==> config.mk <==
export PLATFORM = ihp-sg13g2
export DESIGN_NAME = scariv_ic_l2_arb
export DESIGN_NICKNAME = d
export VERILOG_FILES = /design/src/rtl/scariv_ic_pkg.sv /design/src/rtl/scariv_ic_l2_arb.sv
export SDC_FILE = /design/constraint.sdc
export NUM_CORES = 1
export LEC_CHECK = 0
export BUFFER_PORTS_ARGS = -buffer_cell sg13g2_buf_2
export CAP_MARGIN = 20
export CORE_AREA = 24 24 280 283
export CTS_CLUSTER_SIZE = 5
export DETAILED_ROUTE_END_ITERATION = 10
export DIE_AREA = 0 0 304 307
export HOLD_SLACK_MARGIN = 0.06
export MAX_ROUTING_LAYER = Metal4
export SYNTH_ARGS = -nofsm -noshare
export SYNTH_HDL_FRONTEND = slang
export SYNTH_SLANG_ARGS = --single-unit
==> constraint.sdc <==
create_clock -name i_clk -period 1.6 [get_ports i_clk]
set_clock_uncertainty 0.1 [all_clocks]
set_input_delay 0.16 -clock i_clk [delete_from_list [all_inputs] [get_ports i_clk]]
set_output_delay 0.16 -clock i_clk [all_outputs]
set_load 0.1 [all_outputs]
==> src/rtl/scariv_ic_pkg.sv <==
// Shared types and constants for the instruction-side L2 arbiter.
// Holds the address/line types, the L2 source tags, the demand and
// prefetch slot state enums and the line-address helper.
package scariv_ic_pkg;

    localparam int PADDR_W         = 32;
    localparam int ICACHE_DATA_W   = 256;
    localparam int ICACHE_DATA_B_W = ICACHE_DATA_W / 8;
    localparam int IC_LINE_OFS_W   = $clog2(ICACHE_DATA_B_W);

    typedef logic [PADDR_W-1:0]       paddr_t;
    typedef logic [ICACHE_DATA_W-1:0] ic_data_t;

    localparam int IC_L2_TAG_DEMAND = 0;
    localparam int IC_L2_TAG_PREF   = 1;

    typedef enum logic [1:0] {
        DIdle,
        DWait,
        DMerged,
        DKill
    } ic_l2_dem_state_t;

    typedef enum logic {
        PIdle,
        PWait
    } ic_l2_pref_state_t;

    // Zero the byte offset within an i-cache line.
    function automatic paddr_t ic_line_addr(input paddr_t addr);
        return {addr[PADDR_W-1:IC_LINE_OFS_W], {IC_LINE_OFS_W{1'b0}}};
    endfunction

endpackage

==> src/rtl/scariv_ic_l2_arb.sv <==
// Instruction-side L2 arbiter: shares one L2 request/response channel
// between the i-cache demand-miss path and the instruction prefetcher.
// Demand wins by default; a starving prefetch gets one priority grant.
// A demand miss to the line of an in-flight prefetch merges into it.
// Optional build macro SCARIV_IC_L2_ARB_PERF_EN adds 32-bit saturating
// performance counters.
module scariv_ic_l2_arb
    import scariv_ic_pkg::*;
#(
    parameter int PREF_STARVE_MAX = 8,
    parameter int L2_TAG_W        = 2
) (
    input  logic                i_clk,
    input  logic                i_reset_n,
    input  logic                i_flush_valid,
    input  logic                i_fence_i,

    input  logic                i_demand_req_valid,
    output logic                o_demand_req_ready,
    input  paddr_t              i_demand_req_paddr,
    output logic                o_demand_resp_valid,
    output ic_data_t            o_demand_resp_data,

    input  logic                i_pref_req_valid,
    output logic                o_pref_req_ready,
    input  paddr_t              i_pref_req_paddr,
    output logic                o_pref_resp_valid,
    output ic_data_t            o_pref_resp_data,

    output logic                o_l2_req_valid,
    input  logic                i_l2_req_ready,
    output paddr_t              o_l2_req_paddr,
    output logic [L2_TAG_W-1:0] o_l2_req_tag,
    input  logic                i_l2_resp_valid,
    input  logic [L2_TAG_W-1:0] i_l2_resp_tag,
    input  ic_data_t            i_l2_resp_data
`ifdef SCARIV_IC_L2_ARB_PERF_EN
    ,
    output logic [31:0]         o_perf_demand_req_cnt,
    output logic [31:0]         o_perf_pref_req_cnt,
    output logic [31:0]         o_perf_merge_cnt,
    output logic [31:0]         o_perf_starve_cnt
`endif
);

    localparam int CNT_W = $clog2(PREF_STARVE_MAX + 1);
    localparam logic [CNT_W-1:0]    STARVE_MAX = CNT_W'(PREF_STARVE_MAX);
    localparam logic [L2_TAG_W-1:0] TAG_DEM    = L2_TAG_W'(IC_L2_TAG_DEMAND);
    localparam logic [L2_TAG_W-1:0] TAG_PREF   = L2_TAG_W'(IC_L2_TAG_PREF);

    ic_l2_dem_state_t  dem_q,  dem_d;
    ic_l2_pref_state_t pref_q, pref_d;
    paddr_t            pref_line_q, pref_line_d;
    logic [CNT_W-1:0]  starve_q, starve_d;

    paddr_t dem_line;
    paddr_t pref_line;
    logic   resp_dem;
    logic   resp_pref;
    logic   merge;
    logic   dem_elig;
    logic   pref_elig;
    logic   grant_pref;
    logic   grant_dem;
    logic   dem_fire;
    logic   pref_fire;
    logic   pref_resp_hit;
    logic   dem_resp_hit;
    logic   unexpected_resp;

    // Request decode, merge detection and arbitration (purely combinational).
    always_comb begin
        dem_line  = ic_line_addr(i_demand_req_paddr);
        pref_line = ic_line_addr(i_pref_req_paddr);
        resp_dem  = i_l2_resp_valid && (i_l2_resp_tag == TAG_DEM);
        resp_pref = i_l2_resp_valid && (i_l2_resp_tag == TAG_PREF);

        // A PREF response in the same cycle frees the prefetch slot, so the
        // demand then arbitrates normally instead of merging.
        merge = i_demand_req_valid && (dem_q == DIdle) && (pref_q == PWait) &&
                (dem_line == pref_line_q) && !resp_pref && !i_flush_valid;

        dem_elig  = i_demand_req_valid && (dem_q == DIdle) && !merge && !i_flush_valid;
        pref_elig = i_pref_req_valid && (pref_q == PIdle) && !i_fence_i;

        grant_pref = pref_elig && (!dem_elig || (starve_q == STARVE_MAX));
        grant_dem  = dem_elig && !grant_pref;
        dem_fire   = grant_dem && i_l2_req_ready;
        pref_fire  = grant_pref && i_l2_req_ready;

        pref_resp_hit = resp_pref && (pref_q == PWait);
        dem_resp_hit  = !i_flush_valid &&
                        (((dem_q == DWait) && resp_dem) ||
                         ((dem_q == DMerged) && resp_pref));

        unexpected_resp = i_l2_resp_valid &&
                          ((resp_dem && !((dem_q == DWait) || (dem_q == DKill))) ||
                           (resp_pref && (pref_q != PWait)) ||
                           (!resp_dem && !resp_pref));
    end

    // Outputs, held at zero while reset is asserted.
    always_comb begin
        o_l2_req_valid      = 1'b0;
        o_l2_req_paddr      = '0;
        o_l2_req_tag        = '0;
        o_demand_req_ready  = 1'b0;
        o_pref_req_ready    = 1'b0;
        o_demand_resp_valid = 1'b0;
        o_pref_resp_valid   = 1'b0;
        o_demand_resp_data  = '0;
        o_pref_resp_data    = '0;
        if (i_reset_n) begin
            o_l2_req_valid      = dem_elig || pref_elig;
            o_l2_req_paddr      = grant_pref ? pref_line : dem_line;
            o_l2_req_tag        = grant_pref ? TAG_PREF : TAG_DEM;
            o_demand_req_ready  = merge || dem_fire;
            o_pref_req_ready    = pref_fire;
            o_demand_resp_valid = dem_resp_hit;
            o_pref_resp_valid   = pref_resp_hit;
            o_demand_resp_data  = i_l2_resp_data;
            o_pref_resp_data    = i_l2_resp_data;
        end
    end

    // Demand slot next state.
    always_comb begin
        // NOTE: default first so every path assigns dem_d; no latch is inferred.
        dem_d = dem_q;
        case (dem_q)
            DIdle: begin
                if (merge)         dem_d = DMerged;
                else if (dem_fire) dem_d = DWait;
            end
            DWait: begin
                if (resp_dem)           dem_d = DIdle;
                else if (i_flush_valid) dem_d = DKill;
            end
            DKill: begin
                if (resp_dem) dem_d = DIdle;
            end
            DMerged: begin
                if (i_flush_valid || resp_pref) dem_d = DIdle;
            end
            default: dem_d = DIdle;
        endcase
    end

    // Prefetch slot next state and in-flight line capture.
    always_comb begin
        pref_d      = pref_q;
        pref_line_d = pref_line_q;
        case (pref_q)
            PIdle: begin
                if (pref_fire) begin
                    pref_d      = PWait;
                    pref_line_d = pref_line;
                end
            end
            PWait: begin
                if (resp_pref) pref_d = PIdle;
            end
            default: pref_d = PIdle;
        endcase
    end

    // Starvation counter: counts cycles an eligible prefetch loses to demand.
    always_comb begin
        starve_d = starve_q;
        if (pref_fire || !pref_elig) begin
            starve_d = '0;
        end else if (grant_dem && (starve_q != STARVE_MAX)) begin
            starve_d = starve_q + 1'b1;
        end
    end

    // State registers.
    always_ff @(posedge i_clk or negedge i_reset_n) begin
        if (!i_reset_n) begin
            dem_q       <= DIdle;
            pref_q      <= PIdle;
            pref_line_q <= '0;
            starve_q    <= '0;
        end else begin
            // NOTE: non-blocking assignments so all registers update from
            // the same pre-edge values.
            dem_q       <= dem_d;
            pref_q      <= pref_d;
            pref_line_q <= pref_line_d;
            starve_q    <= starve_d;
        end
    end

`ifdef SCARIV_IC_L2_ARB_PERF_EN
    logic [31:0] perf_dem_q, perf_pref_q, perf_merge_q, perf_starve_q;
    logic        starve_grant;

    assign starve_grant = pref_fire && dem_elig;

    // Saturating performance counters.
    always_ff @(posedge i_clk or negedge i_reset_n) begin
        if (!i_reset_n) begin
            perf_dem_q    <= '0;
            perf_pref_q   <= '0;
            perf_merge_q  <= '0;
            perf_starve_q <= '0;
        end else begin
            if (dem_fire && (perf_dem_q != '1))        perf_dem_q    <= perf_dem_q + 1'b1;
            if (pref_fire && (perf_pref_q != '1))      perf_pref_q   <= perf_pref_q + 1'b1;
            if (merge && (perf_merge_q != '1))         perf_merge_q  <= perf_merge_q + 1'b1;
            if (starve_grant && (perf_starve_q != '1)) perf_starve_q <= perf_starve_q + 1'b1;
        end
    end

    assign o_perf_demand_req_cnt = perf_dem_q;
    assign o_perf_pref_req_cnt   = perf_pref_q;
    assign o_perf_merge_cnt      = perf_merge_q;
    assign o_perf_starve_cnt     = perf_starve_q;
`endif

`ifndef SYNTHESIS
    // Flag responses that have no waiting owner; they are dropped.
    always_ff @(posedge i_clk) begin
        if (i_reset_n) begin
            assert (!unexpected_resp)
            else $warning("scariv_ic_l2_arb: unexpected L2 response tag %0d dropped", i_l2_resp_tag);
        end
    end
`endif

endmodule

==> run metrics <==
total global-route track usage=17.0%; Core Util, Final=51.2%; CP delay by family, top=buffers and inverters; total internal power=5030 uW; post-layout min period=1.85 ns; RSZ-0062 raised after global routing=yes; Clock Tree Buf Depth=2; total wire length=92.0 mm; FP Rows=67; total negative slack=-10.57 ns; # diodes=0; status=complete, but fails checks; share of layout cells above drive strength 1=between 60% and 70%; max-fanout violation count=0; HPWL after detailed placement=approximately 86 mm; NetSw=4320 uW; Synth Instances=874; Max FO, Critical Path=8; most common cell after layout, fill and taps aside=buf_2; max-slew violation count=0; mapped cell area=between 0.009 and 0.01 mm^2; I/O pins=between 800 and 900; worst path cell trace=xnor2_1 -> buf_2 -> nand4_1 -> buf_4 -> nor3_2 -> nand4_1 -> buf_4 -> buf_16 -> nand4_1 -> nand2b_1 -> buf_16; drc violations=0; Die X=~300 um; CTS sink cnt=34; Core Box Area=between 0.06 and 0.07 mm^2; crit end category=output port; Cell variety after synth=30; Worst path most repeated cell=nand4_1; CTS tree=built; Worst VDD drop=around 0.0057 V; worst slew pin tran=about 0.3 ns; H-Tree Depth=3; CTS root buffer=buf_8; Starting DRT DRC Count=between 900 and 1000; Final Setup Violations=60; Clock Power Share=7.3%; # Taps=0; Sw Share=46.2%; Leakage=about 2.7 uW; Max Clock Freq=~540 MHz; grt total ovfl=0; first-pass GRT wire length=115 mm; number of detailed-route iterations in the first pass=5; Hold Fails Final Rpt=0; clk slew on worst S/H paths=~0.03 ns; initial antenna violation count=0; routed length per instance=55.9 um; die area=between 0.09 and 0.1 mm^2; Final ANT Viol Nets=0; Vias per Instance=5.62; die height=a little over 300 um; number of port buffers=approximately 860; Setup WS post-layout=-0.252 ns; worst path required time=1.34 ns; Layout fillers=3304; crit start category=flop; Flop pwr share=between 15 and 20%; Final Cycle Share=116%; Data arrival, critical path=approximately 1.6 ns; vias=a little over 9000; routability congestion estimate=about 0.88; sequential share of the synthesized area=between 10% and 20%; insertion delay to the later sink of the worst-skew pair=0.17 ns; largest net degree at the start of global routing=9; CP Buf/Inv Count=5; ys flop type=dfrbpq_1; CP Class=flop to output port; failing checks=negative setup slack; most frequent cells in the layout=buf_2 (472), buf_16 (424), and2_1 (155); synth warn=1; max_cap viols=0; fin nets=between 1500 and 2000; headroom to the max-slew limit=~88%; Avg Cell Area, Syn=between 10 and 15 um^2; vias in the first global route=8846; CTS buffer count=9; Area growth syn-to-layout=256%; CP peak stage delay=approximately 0.19 ns; power share of the combinational group=roughly three quarters; Pwr Density=around 280 mW/mm^2; Slowest cell on crit path=dfrbpq_1; initial core utilization=~14%; synthesis-stage register bit count=34; Hold Crit Class=input pin to flop
## cells by family after synthesis
family	count (synthesis)	share of synthesized area, %
AOI/OAI and AO/OA	44	4.48
xor gates and xnor gates	28	4.36
buffers and inverters	327	26.7
DFF	34	17.9
muxes	28	5.45
other	1	0.0779
and+or+nand+nor	412	41.0
## stage by stage
step | cells | power [uW] | worst slack (ns) | hold slack [ns] | area (um^2)
after floorplan | 879 | 5120 | -0.101 | 0.157 | 10000
after global placement | 1624 | 8550 | -0.184 | 0.216 | 32700
after detailed placement | 1625 | 8630 | -0.215 | 0.222 | 32700
after CTS | 1645 | 9340 | -0.290 | 0.0749 | 33100
after global routing | 1647 | 9580 | -0.399 | 0.0647 | 33200
final | 1647 | 9360 | -0.252 | 0.0915 | 33200
## path summary, 6_finish.rpt
check                                         start                 end  slack (ns)  depth (start not counted)
worst max-delay path                pref_line_q[14]  o_l2_req_paddr[29]       -0.25                         11
worst min-delay path            i_pref_req_paddr[5]      pref_line_q[5]        0.09                          2
worst max register to register      pref_line_q[14]     pref_line_q[20]       -0.15                         12
worst min register to register      pref_line_q[26]     pref_line_q[26]        0.23                          1
max in group asynchronous                 i_reset_n         starve_q[2]        0.64                          4
min in group asynchronous                 i_reset_n     pref_line_q[29]        0.30                          2
## routing by layer
metal	track usage, %	share of wire [%]	wire length (um)
Metal2	30.0	50	46300
Metal3	19.8	45	41300
Metal4	0.468	4.7	4370
Metal5	-	0	0
## worst register-to-register path: stages, from the launching register on
cell and delay (ns):
dfrbpq_1 0.19, xnor2_1 0.10, buf_2 0.09, nand4_1 0.11, buf_4 0.11, nor3_2 0.07
nand4_1 0.18, buf_4 0.17, buf_2 0.10, a21oi_2 0.08, buf_8 0.11, buf_16 0.08
mux2_1 0.16
## cell type report
cell class              instances  area [um^2]  area share (%)
clock buffers                   9          212           0.639
clock inverters                 6         32.7          0.0984
inverters                       6         32.7          0.0984
multi-input cells             512         5400            16.3
flip-flops and latches         34         1670            5.02
tie cells                       6         43.5           0.131
repair buffers               1074        25800            77.8
## power groups by stage
| stage | combinational, uW | clock [uW] | sequential (uW) |
|---|---|---|---|
| after global placement | 6880 | 0 | 1660 |
| after detailed placement | 6950 | 0 | 1680 |
| after floorplan | 3470 | 0 | 1650 |
| after CTS | 6980 | 688 | 1670 |
| after global routing | 7160 | 722 | 1690 |
| final | 7000 | 682 | 1670 |
## registers in the layout, indices dropped and copies added (netlist names)
signal       flops
pref_q           1
pref_line_q     27
dem_q            2
starve_q         4
## synthesized netlist by cell type, types with 4 or more instances
cell      count  share of area (%)
buf_2         4               0.39
nand2_1      10               0.78
o21ai_1      31                3.0
xnor2_1      18                2.8
nor4_1        6               0.70
nand2b_1     29                2.8
mux2_1       28                5.5
a21oi_1       8               0.78
nand4_1      34                4.0
and2_1      259                 25
inv_1         6               0.35
dfrbpq_1     34                 18
xor2_1       10                1.6
buf_1       310                 24
buf_4         4               0.62
nand3_1      58                5.6
nor2_1        4               0.31
## repair_timing
item                                    in CTS  in global routing
hold endpoints to repair                     0                  0
hold buffers                                 0                  0
setup buffers                                5                  2
resized for setup                           19                 10
pin swaps                                   28                  9
cloned                                       0                  0
endpoints found under the setup margin      73                 84
(Power assumes the default switching activity.)
